<file path="config.mk">
export PLATFORM = asap7
export DESIGN_NAME = rf_wr_arbiter
export DESIGN_NICKNAME = d
export VERILOG_FILES = /design/src/rtl/rf_wr_arbiter.sv
export SDC_FILE = /design/constraint.sdc
export NUM_CORES = 1
export LEC_CHECK = 0
export BUFFER_PORTS_ARGS = -buffer_cell BUFx2_ASAP7_75t_R
export CAP_MARGIN = 25
export CELL_PAD_IN_SITES_DETAIL_PLACEMENT = 1
export CELL_PAD_IN_SITES_GLOBAL_PLACEMENT = 2
export CORE_MARGIN = 2
export CORE_UTILIZATION = 36
export CORNER = WC
export DETAILED_ROUTE_END_ITERATION = 8
export PLACE_DENSITY_LB_ADDON = 0.1
export RECOVER_POWER = 100
export SLEW_MARGIN = 20
export SYNTH_ARGS = -nofsm -noshare
export SYNTH_HDL_FRONTEND = slang
export SYNTH_SLANG_ARGS = --single-unit
</file>
<file path="constraint.sdc">
# times in ps, capacitances in fF
create_clock -name clk -period 530 [get_ports clk]
set_clock_uncertainty 15 [all_clocks]
set_input_delay 0 -clock clk [delete_from_list [all_inputs] [get_ports clk]]
set_output_delay 0 -clock clk [all_outputs]
set_load 0.5 [all_outputs]
</file>
<file path="src/rtl/rf_wr_arbiter.sv">
// rtl/rf_wr_arbiter.sv - register-file write-port arbiter between the main pipeline and a buffered multi-cycle unit
//
// Ports:
//   clk, rst_n                           clock, synchronous active-low reset
//   PIPE_wr_en/PIPE_rd_sel/PIPE_rd_val   pipeline writeback request (priority, no backpressure except STALL)
//   MCU_req_valid/MCU_rd_sel/MCU_rd_val  multi-cycle unit write request into a 2-entry buffer
//   MCU_req_ready                        buffer has room this cycle
//   WB_wr_en/WB_rd_sel/WB_rd_val/WB_src  registered register-file write (src 0 = pipeline, 1 = MCU)
//   STALL                                registered one-cycle pipeline freeze to drain a starved MCU head
//   PEND_mask                            registers targeted by buffered MCU entries (bit 0 always 0)

module rf_wr_arbiter #(
    parameter int STARVE_MAX = 4
) (
    input  logic        clk,
    input  logic        rst_n,
    input  logic        PIPE_wr_en,
    input  logic [4:0]  PIPE_rd_sel,
    input  logic [31:0] PIPE_rd_val,
    input  logic        MCU_req_valid,
    input  logic [4:0]  MCU_rd_sel,
    input  logic [31:0] MCU_rd_val,
    output logic        MCU_req_ready,
    output logic        WB_wr_en,
    output logic [4:0]  WB_rd_sel,
    output logic [31:0] WB_rd_val,
    output logic        STALL,
    output logic [31:0] PEND_mask,
    output logic        WB_src
);

    // Buffer storage: entry 0 is always the head; a pop shifts entry 1 down.
    logic [1:0]  count;
    logic [4:0]  fifo_sel [2];
    logic [31:0] fifo_val [2];
    logic [3:0]  starve;

    logic        pipe_req;
    logic        fifo_nonempty;
    logic        grant_fifo;
    logic        push;
    logic [1:0]  cnt_after_pop;
    logic [3:0]  starve_next;
    logic        stall_next;

    assign MCU_req_ready = (count != 2'd2);
    assign fifo_nonempty = (count != 2'd0);

    // A pipeline write to r0 is a no-op, and any pipeline write during STALL
    // is re-presented next cycle, so neither competes for the port.
    assign pipe_req   = PIPE_wr_en && (PIPE_rd_sel != 5'd0) && !STALL;
    assign grant_fifo = !pipe_req && fifo_nonempty;

    // r0 requests are handshaken so the MCU can retire them, but never stored.
    assign push          = MCU_req_valid && MCU_req_ready && (MCU_rd_sel != 5'd0);
    assign cnt_after_pop = count - {1'b0, grant_fifo};

    assign starve_next = (!fifo_nonempty || grant_fifo) ? 4'd0 : starve + 4'd1;
    // The stall cycle always grants the head, which clears starve_next, so
    // STALL can never repeat back to back.
    assign stall_next  = (starve_next == 4'(STARVE_MAX));

    // Mask is built from stored entries only: a popped entry drops out once
    // the pop has been registered, and there is no path from PIPE_* inputs.
    always_comb begin
        PEND_mask = 32'd0;
        if (count != 2'd0) begin
            PEND_mask[fifo_sel[0]] = 1'b1;
        end
        if (count == 2'd2) begin
            PEND_mask[fifo_sel[1]] = 1'b1;
        end
        PEND_mask[0] = 1'b0;
    end

    always_ff @(posedge clk) begin
        if (!rst_n) begin
            count       <= 2'd0;
            fifo_sel[0] <= 5'd0;
            fifo_sel[1] <= 5'd0;
            fifo_val[0] <= 32'd0;
            fifo_val[1] <= 32'd0;
        end else begin
            if (grant_fifo) begin
                fifo_sel[0] <= fifo_sel[1];
                fifo_val[0] <= fifo_val[1];
            end
            // Writing after the shift lets a same-cycle push land behind the
            // surviving entry, preserving order.
            if (push) begin
                if (cnt_after_pop == 2'd0) begin
                    fifo_sel[0] <= MCU_rd_sel;
                    fifo_val[0] <= MCU_rd_val;
                end else begin
                    fifo_sel[1] <= MCU_rd_sel;
                    fifo_val[1] <= MCU_rd_val;
                end
            end
            count <= cnt_after_pop + {1'b0, push};
        end
    end

    always_ff @(posedge clk) begin
        if (!rst_n) begin
            starve    <= 4'd0;
            STALL     <= 1'b0;
            WB_wr_en  <= 1'b0;
            WB_rd_sel <= 5'd0;
            WB_rd_val <= 32'd0;
            WB_src    <= 1'b0;
        end else begin
            starve   <= starve_next;
            STALL    <= stall_next;
            WB_wr_en <= pipe_req || grant_fifo;
            if (pipe_req) begin
                WB_rd_sel <= PIPE_rd_sel;
                WB_rd_val <= PIPE_rd_val;
                WB_src    <= 1'b0;
            end else if (grant_fifo) begin
                WB_rd_sel <= fifo_sel[0];
                WB_rd_val <= fifo_val[0];
                WB_src    <= 1'b1;
            end
        end
    end

endmodule

</file>
==> metrics.md, run 1 <==
| Metric | Value |
|---|---|
| Status | finished, final reports clean |
| Port-buffer cells | 149 |
| Final HPWL DP | 1945 um |
| Async set-reset flop share out of synthesis | 0 |
| Post-Place Setup Slack | around 69 ps |
| Setup Viol. Count Final | 0 |
| I/O pins | between 150 and 200 |
| # H-tree levels | 4 |
| Critical Path AT | 608 ps |
| Fillers | 1887 |
| Drt pass-1 iters | 6 |
| GRT Total Usage | 0.08552 |
| Reg clk slew, reported paths | 21 ps |
| PD cells | 5347 nW/um^2 |
| Vias in the first global route | 8074 |
| Worst-Margin Slew | 235.8 ps |
| Worst hold path class | in2reg |
| Routed WL | 3129 um |
| Fin. max-slew vios | 0 |
| Total Nets Final | 1274 |
| Synthesized flop and latch total | 120 |
| Synth cell types | 29 |
| Seq/Total Area, Yosys | 0.3762 |
| Endpoint class of the critical path | flop |
| Total die area | roughly 400 sq um |
| Antenna cell count | 0 |
| CTS tree | built |
| WL/cell | 2.363 um |
| Avg Inst Size Synth | 0.1301 sq um |
| Final-report hold violation count | 0 |
| Starting Density | 0.3716 |
| Setup_tns | 0 ps |
| Vias | 9003 |
| Drt via density | 6.800 |
| Crit Path Max Fanout | 24 |
| Synthesized netlist cell count | about 700 |
| Sequential cell area | approximately 35 sq um |
| Rows | 58 |
| Die width | 20.07 um |
| Crit path time final | between 500 and 600 ps |
| Largest net degree at the start of global routing | about 80 |
| Hold WS | 3.415 ps |
| Finished Cell Area | 137.2 sq um |
| Min setup slack post-route | around 8.5 ps |
| Post-synthesis net count | 793 |
| Clk buf depth | 2 |
| Peak supply drop | 0.002258 V |
| Yosys Warn Count | 1 |
| GRT overflow | 0 |
| Max-Cap Viols | 0 |
| DRC errors left | 0 |
| Tcrit/Tclk final | 0.9840 |
| Share of cells above drive strength 1 | 0.6333 |
| Core Region | 250.3 sq um |
| Worst-Skew Late Latency | about 120 ps |
| Area of the multi-input gates | 49.88 sq um |
| Root buf cell | BUFx4 |
| Post-route core utilization | 0.5482 |
| Routability cong. | around 0.53 |
| Drt initial violations | around 210 |
| TritonCTS Sinks | 120 |
| Max Freq | 1917 MHz |
| Synthesized cell area | 93.02 sq um |
| CP required | 617 ps |
| Die Height | 20.07 um |
| CTS buffer count | 17 |
| Relative slew slack | 0.2631 |
| WS Path Type | reg2reg |
| Post-DP Area | 103.8 sq um |
| CP Launch Type | flop |
| LEAKAGE | 1865 nW |
| First-pass GRT wire length | 4467 um |
| Primary FF master, synth | DFFHQNx1 |
| Antenna viol nets, final | 0 |
| Area delta synth->final | 47.51% |
==> worst max-delay path: stages (launching register included) <==
cell and delay, ps:
DFFHQNx2 94, BUFx2 41, BUFx2 45, AND2x2 54
AOI211x1 33, BUFx4 75, OA21x2 51, BUFx2 27
AO21x2 29, BUFx2 26
==> area by class of cell <==
| type | instances | area share |
|---|---|---|
| clock buffer | 27 | 0.04867 |
| clock inverter | 4 | 0.002125 |
| inverter | 54 | 0.01721 |
| multi-input combinational | 470 | 0.3635 |
| sequential | 120 | 0.2551 |
| tap | 116 | 0.02465 |
| tie | 1 | 0.0003188 |
| timing repair buffer | 532 | 0.2884 |
==> power by group <==
part	internal [mW]	switching, mW	leakage [nW]
sequential	0.243	0.0194	336
clock	0.215	0.0921	147
combinational	0.0930	0.0694	1380
total	0.551	0.181	1860
==> state kept, by name, indices dropped and copies added, names as in the netlist <==
register	count
starve	4
WB_rd_val	32
WB_rd_sel	5
WB_wr_en	1
fifo_val	64
STALL	1
WB_src	1
count	2
fifo_sel	10
==> cells in the mapped netlist (4+ instances only) <==
| cell | count | share of area |
|---|---|---|
| AOI21x1 | 38 | 0.048 |
| AND3x1 | 60 | 0.056 |
| NAND2x1 | 44 | 0.041 |
| INVx1 | 54 | 0.025 |
| BUFx2 | 55 | 0.043 |
| AND2x2 | 14 | 0.013 |
| OA21x2 | 113 | 0.12 |
| AO21x1 | 9 | 0.0085 |
| OAI22x1 | 37 | 0.058 |
| AO22x1 | 31 | 0.044 |
| OA211x2 | 38 | 0.048 |
| BUFx6f | 5 | 0.0078 |
| BUFx4f | 6 | 0.0075 |
| AO21x2 | 30 | 0.033 |
| DFFHQNx1 | 120 | 0.38 |
| OR3x1 | 38 | 0.036 |
| BUFx3 | 4 | 0.0038 |
==> layer usage <==
layer,track usage,routed length [um]
M2,0.1909,1268
M3,0.1683,1511
M4,0.03282,237
M5,0.02477,112
M6,0,0
M7,0,0
==> stage by stage <==
stage                     instances  power [mW]
after floorplan                 715      0.3614
after global placement          936      0.3881
after detailed placement        936      0.3897
after CTS                      1165      0.7150
after global routing           1324      0.7524
final                          1324      0.7337
==> layout by cell type (no fill, tap or decap), types with 37 or more instances in the layout <==
master	n
OA21x2	113
NAND2x1	44
BUFx2	524
AND3x1	60
OAI22x1	37
OR3x1	38
INVx1	54
AOI21x1	38
DFFHQNx1	119
OA211x2	38
==> path summary, 6_finish.rpt <==
path                                            from                            end  slack, ps  cells after the start
worst max-delay path             count[1]$_SDFF_PN0_  fifo_val[0][43]$_SDFFCE_PN0P_          8                      9
worst min-delay path                   MCU_rd_val[1]   fifo_val[0][1]$_SDFFCE_PN0P_          3                      6
worst max register to register   count[1]$_SDFF_PN0_  fifo_val[0][43]$_SDFFCE_PN0P_          8                      9
worst min register to register  starve[3]$_SDFF_PN0_               STALL$_SDFF_PN0_         67                      1
==> timing repair <==
action | CTS | global route
setup buffers | 2 | 2
resized for setup | 7 | 1
hold endpoints to repair | 113 | 75
hold buffers | 196 | 155
endpoints found under the setup margin | 31 | 19
==> cells by family (layout without fill, tap and decap cells) <==
| group | count (synthesis) | after routing | synth area share |
|---|---|---|---|
| buffers and inverters | 124 | 617 | 0.08762 |
| xor gates and xnor gates | 2 | 2 | 0.003448 |
| DFF | 120 | 120 | 0.3762 |
| and+or+nand+nor | 164 | 164 | 0.1567 |
| AOI/OAI and AO/OA | 304 | 304 | 0.3755 |
| other | 1 | 1 | 0.0004702 |
No activity file was read; power rests on OpenSTA's default activity.
==> inputs of run 2 (changes only) <==
Settings changed: CTS_BUF_LIST set to BUFx4_ASAP7_75t_R BUFx8_ASAP7_75t_R BUFx16f_ASAP7_75t_R, SKIP_LAST_GASP set to 1.
==> run 2 against run 1 <==
Compared with the run above: cell count increased by 6.0%; setup slack improved by 0.56 ps; largest power group unchanged; critical path type unchanged; the flow now finishes with violations (hold timing); largest cell class unchanged; clock power increased by 12%.
==> metrics.md, run 2 (same netlist as run 1, synthesis figures left out) <==
| Metric | Value |
|---|---|
| Crit Path Max Fanout | 24 |
| Area delta synth->final | 54.97% |
| RR Endpoint | fifo_val[0][44]$_SDFFCE_PN0P_ |
| DRC errors left | 0 |
| Critical Path Start | count[1]$_SDFF_PN0_ |
| Tcrit/Tclk final | 0.9830 |
| Worst reg2reg setup slack | 9 ps |
| Die width | around 20 um |
| Fillers | 1947 |
| CTS buffer count | 17 |
| Share of cells above drive strength 1 | 0.6623 |
| R2R cell count | 9 |
| Starting Density | 0.3716 |
| Status | finished with violations |
| Hold WS | -10.36 ps |
| Critical path destination | fifo_val[0][44]$_SDFFCE_PN0P_ |
| WS Path Type | reg2reg |
| Final std cells w/o fill | ~1400 |
| Drt initial violations | 172 |
| Largest net degree at the start of global routing | 78 |
| WL/cell | 2.379 um |
| Area of the multi-input gates | 49.99 sq um |
| Clk buf depth | 2 |
| Pint | 0.5826 mW |
| Worst hold path class | in2reg |
| Rows | 58 |
| LEAKAGE | 1979 nW |
| Die Height | 20.07 um |
| Worst-Margin Slew | 233.9 ps |
| Worst-Skew Late Latency | 161 ps |
| Vias in the first global route | 8140 |
| Peak supply drop | 0.002809 V |
| Violated checks | hold timing |
| Core Region | between 200 and 300 sq um |
| Drt pass-1 iters | 4 |
| Power Total | 0.7829 mW |
| CTS tree | built |
| Antenna cell count | 0 |
| Clock group share of total power | 0.440 |
| Sequential cell area | 35.01 sq um |
| CP Launch Type | flop |
| Max reg flops | 64 |
| Final HPWL DP | 1945 um |
| # placed instances | between 900 and 1000 |
| Total Nets Final | 1354 |
| GRT Total Usage | 0.08592 |
| Max-Cap Viols | 0 |
| Vias | 9538 |
| Combinational Power Share | 0.224 |
| Largest regs | fifo_val (64), WB_rd_val (32), fifo_sel (10) |
| I/O pins | between 150 and 200 |
| Final-report hold violation count | 18 |
| Setup_tns | 0 ps |
| Max Freq | ~1900 MHz |
| Reg clk slew, reported paths | between 20 and 25 ps |
| Drt via density | around 6.8 |
| Total die area | 403.0 sq um |
| Post-route core utilization | 0.5759 |
| TritonCTS Sinks | 120 |
| Routed WL | 3340 um |
| CP required | about 650 ps |
| PD cells | ~5400 nW/um^2 |
| Setup Viol. Count Final | 0 |
| Routability cong. | 0.5290 |
| GRT overflow | 0 |
| Sw Ratio | 0.2534 |
| Endpoint class of the critical path | flop |
| Most common cell after layout, fill and taps aside | BUFx2 |
| Crit path time final | approximately 520 ps |
| Biggest register | fifo_val |
| Antenna viol nets, final | 0 |
| First-pass GRT wire length | 4477 um |
| Port-buffer cells | 149 |
| Fin. max-slew vios | 0 |
| Root buf cell | BUFx4 |
| Relative slew slack | 0.2691 |
| Leading cell types in the layout, fill and taps excluded | 602 x BUFx2, 119 x DFFHQNx1, 113 x OA21x2 |
| FF-to-FF Start | count[1]$_SDFF_PN0_ |
| Critical Path AT | 640 ps |
| Net Switching | 0.1984 mW |
| Seq pwr share | 0.336 |
| # H-tree levels | 4 |
[run 2: power groups by stage]
stage          Clock (mW)  Combinational, mW  Sequential [mW]
2_1_floorplan           0             0.0965            0.265
3_3_place_gp            0              0.119            0.269
3_5_place_dp            0              0.121            0.269
4_1_cts             0.345              0.145            0.263
5_1_grt             0.354              0.183            0.264
6_report            0.345              0.175            0.263
[run 2: worst min path at each step]
stage	startpoint	endpoint	slack, ps	cells after the start
3_3_place_gp	PIPE_rd_val[18]	WB_rd_val[18]$_SDFFE_PN0P_	49	3
2_1_floorplan	MCU_rd_val[26]	fifo_val[0][58]$_SDFFCE_PN0P_	18	2
4_1_cts	MCU_rd_val[0]	fifo_val[0][32]$_SDFFCE_PN0P_	-113	3
3_5_place_dp	PIPE_rd_val[9]	WB_rd_val[9]$_SDFFE_PN0P_	49	3
5_1_grt	PIPE_rd_val[3]	WB_rd_val[3]$_SDFFE_PN0P_	-13	7
6_report	PIPE_rd_val[3]	WB_rd_val[3]$_SDFFE_PN0P_	-10	7
[run 2: worst max-delay path: stages (launching register included)]
cell      delay [ps]
DFFHQNx2          94
BUFx2             41
BUFx2             46
AND2x2            54
AOI211x1          39
BUFx4f            64
OA21x2            51
BUFx2             26
AO21x2            29
BUFx2             26
[run 2: what timing repair did]
action	in CTS	in global routing
gates resized for setup	7	8
gates cloned	0	1
endpoints found under the hold margin	114	114
setup buffers	3	0
hold buffers	196	235
setup endpoints to repair	31	42
[run 2: through the flow]
step,setup slack (ps),area (sq um)
after global routing,-1.539,144.2
after detailed placement,68.56,103.8
after CTS,2.675,126.2
final,9.021,144.2
after global placement,70.15,103.8
after floorplan,124.8,93.02
[run 2: cell type report]
type,count,share of cell area
Multi-Input combinational cell,470,0.3468
Timing Repair Buffer,612,0.3166
Sequential cell,120,0.2428
Clock buffer,24,0.05037
Tap cell,116,0.02347
Inverter,54,0.01639
Clock inverter,7,0.003237
Tie cell,1,0.0003034
[run 2: metal layers]
metal  GRT usage  wire length, um  part of all wire  up-vias
M7             0                0                 0        -
M4       0.03539              272             0.081       90
M1             -                -                 -     3682
M5       0.02340              111             0.033        0
M2        0.1920             1303              0.39     5275
M3        0.1682             1652              0.49      491
M6             0                0                 0        0
==> inputs of run 3 (changes only) <==
Settings changed: BUFFER_PORTS_ARGS -buffer_cell BUFx2_ASAP7_75t_R to -buffer_cell BUFx4_ASAP7_75t_R.
==> run 3 against run 2 <==
Compared with the run above: critical path depth fell by 4; sequential power barely moved; sequential cell count did not move; critical path type is now reg2out; final area rose by 2.0%; count of clock-buffer cells in the layout fell by 1; the flow now finishes without violations; register-to-register slack improved by 10 ps; critical endpoint is now PEND_mask[10]; setup slack improved by 1.6 ps; largest cell class unchanged.
==> metrics.md, run 3 (same netlist as run 1, synthesis figures left out) <==
| Metric | Value |
|---|---|
| Largest regs | fifo_val (64), WB_rd_val (32), fifo_sel (10) |
| Drt pass-1 iters | 4 |
| GRT Total Usage | 0.08590 |
| TritonCTS Sinks | 120 |
| Root buf cell | BUFx4 |
| # H-tree levels | 4 |
| R2R cell count | 8 |
| Worst-Margin Slew | 247.2 ps |
| Most common cell after layout, fill and taps aside | BUFx2 |
| Worst reg2reg setup slack | roughly 19 ps |
| Hold path depth | 7 |
| Finished Cell Area | 147.0 sq um |
| Routed WL | approximately 3300 um |
| Endpoint class of the critical path | output port |
| DRC errors left | 0 |
| FF-to-FF Start | count[1]$_SDFF_PN0_ |
| Final-report hold violation count | 0 |
| Relative slew slack | 0.2274 |
| Max reg flops | 64 |
| RR Endpoint | fifo_val[0][52]$_SDFFCE_PN0P_ |
| Hold Path End | WB_rd_val[23]$_SDFFE_PN0P_ |
| Critical Path, Cell by Cell | INVx1, AND2x2, AND3x1, AO22x1, BUFx4 |
| Post-DP Area | 107.9 sq um |
| Antenna viol nets, final | 0 |
| RSZ-0062 raised after global routing | yes |
| Crit Path Max Fanout | 8 |
| Area delta synth->final | 58.04% |
| Critical Path AT | a little over 500 ps |
| Total Nets Final | 1347 |
| Port-buffer cells | approximately 150 |
| Total die area | a little over 400 sq um |
| WL/cell | ~2.4 um |
| Max Freq | 1925 MHz |
| Fillers | 1911 |
| Worst hold path class | in2reg |
| Slowest stage cell, crit path | DFFHQNx2 |
| PD cells | 5249 nW/um^2 |
| WS Path Type | reg2out |
| M4 Wirelength | 271 um |
| Antenna cell count | 0 |
| I/O pins | 151 |
| Drt initial violations | 159 |
| CTS tree | built |
| Worst path top cell family by delay | simple AND/OR/NAND/NOR gates |
| Clk buf depth | 2 |
| Wl on M2 | 1279 um |
| Setup Viol. Count Final | 0 |
| Final HPWL DP | around 1900 um |
| CP peak stage delay | roughly 110 ps |
| CP required | 515 ps |
| Die width | 20.07 um |
| LEAKAGE | 2109 nW |
| Biggest register | fifo_val |
| Setup_tns | 0 ps |
| Peak supply drop | about 0.0029 V |
| Starting Density | 0.3716 |
| Power Total | 0.7716 mW |
| CP Launch Type | flop |
| Vias in the first global route | around 8300 |
| Crit path time final | about 520 ps |
| Reg clk slew, reported paths | 22 ps |
| Largest net degree at the start of global routing | 46 |
| Routability cong. | 0.5395 |
| Tcrit/Tclk final | 0.9800 |
| Leading cell types in the layout, fill and taps excluded | 447 x BUFx2, 151 x BUFx4, 119 x DFFHQNx1 |
| Rows | a little under 60 |
| Fin. max-slew vios | 0 |
| Die Height | roughly 20 um |
| Core Region | 250.3 sq um |
| Crit path buf inv count | 2 |
| Drt via density | between 6 and 7 |
| Share of cells above drive strength 1 | 0.6581 |
| GRT overflow | 0 |
| Max-Cap Viols | 0 |
| Worst-Skew Late Latency | ~160 ps |
| CTS buffer count | 17 |
| Hold Startpoint | PIPE_rd_val[23] |
| M3 routed WL | 1670 um |
| Hold WS | 2.716 ps |
| First-pass GRT wire length | 4487 um |
| Vias | 9416 |
| Status | finished, final reports clean |
-- run 3: changes by cell type in the layout (fill, tap and decap cells not counted), sizes merged --
cell   previous run  this run
INV              61        62
OA211            38        39
BUF             636       627
-- run 3: routing by layer --
layer  share of wire  up-vias  track usage
M1                 -     3671            -
M2              0.38     5190       0.1863
M3              0.50      467       0.1738
M7                 0        -            0
M4             0.081       88      0.03377
M6                 0        0            0
M5             0.036        0      0.02380
-- run 3: worst max-delay path by stage --
stage / slack [ps] / depth (start not counted) / start / end
floorplan: 125 / 7 / count[1]$_SDFF_PN0_ / fifo_val[0][10]$_SDFFCE_PN0P_
global placement: 78 / 5 / STALL$_SDFF_PN0_ / fifo_val[0][17]$_SDFFCE_PN0P_
detailed placement: 75 / 5 / STALL$_SDFF_PN0_ / fifo_val[0][17]$_SDFFCE_PN0P_
CTS: 0.7 / 5 / count[1]$_SDFF_PN0_ / PEND_mask[8]
global route: -4 / 5 / count[1]$_SDFF_PN0_ / PEND_mask[31]
finish: 11 / 5 / count[1]$_SDFF_PN0_ / PEND_mask[10]
-- run 3: report_power, final --
| part | switching, mW | total (mW) | internal (mW) | leakage (nW) |
|---|---|---|---|---|
| Clock | 0.107 | 0.327 | 0.221 | 154 |
| Sequential | 0.0194 | 0.263 | 0.243 | 336 |
| Combinational | 0.0725 | 0.181 | 0.107 | 1620 |
-- run 3: layout make-up --
cell class	count	area [sq um]	share of cell area
clock buffers	23	6.648	0.04522
clock inverters	8	0.6415	0.004364
inverters	54	2.362	0.01607
multi-input cells	471	50.11	0.3409
flip-flops and latches	120	35.01	0.2381
well taps	116	3.383	0.02301
tie cells	1	0.04374	0.0002975
repair buffers	604	48.81	0.3320
-- run 3: stage by stage --
step                setup WS, ps    util  instances
floorplan                  124.8       -        715
global placement           78.39  0.4312        934
detailed placement         75.45  0.4312        934
CTS                       0.7405  0.5192       1165
global route              -3.514  0.5873       1397
finish                     10.60  0.5873       1397
-- run 3: timing repair --
| item | 4_1_cts | 5_1_grt |
|---|---|---|
| gates resized for setup | 9 | 3 |
| gates cloned | 0 | 1 |
| pin swaps | 0 | 1 |
| endpoints found under the hold margin | 114 | 92 |
| setup endpoints to repair | 31 | 31 |
| setup buffers | 4 | 1 |
| hold buffers | 196 | 230 |
-- run 3: worst reg2reg max path, delay by kind of cell, from the launching register on --
family / cells / stage delay, ps
compound gates: 3 / 126
flops: 1 / 108
buf+inv: 4 / 187
simple gates: 1 / 50
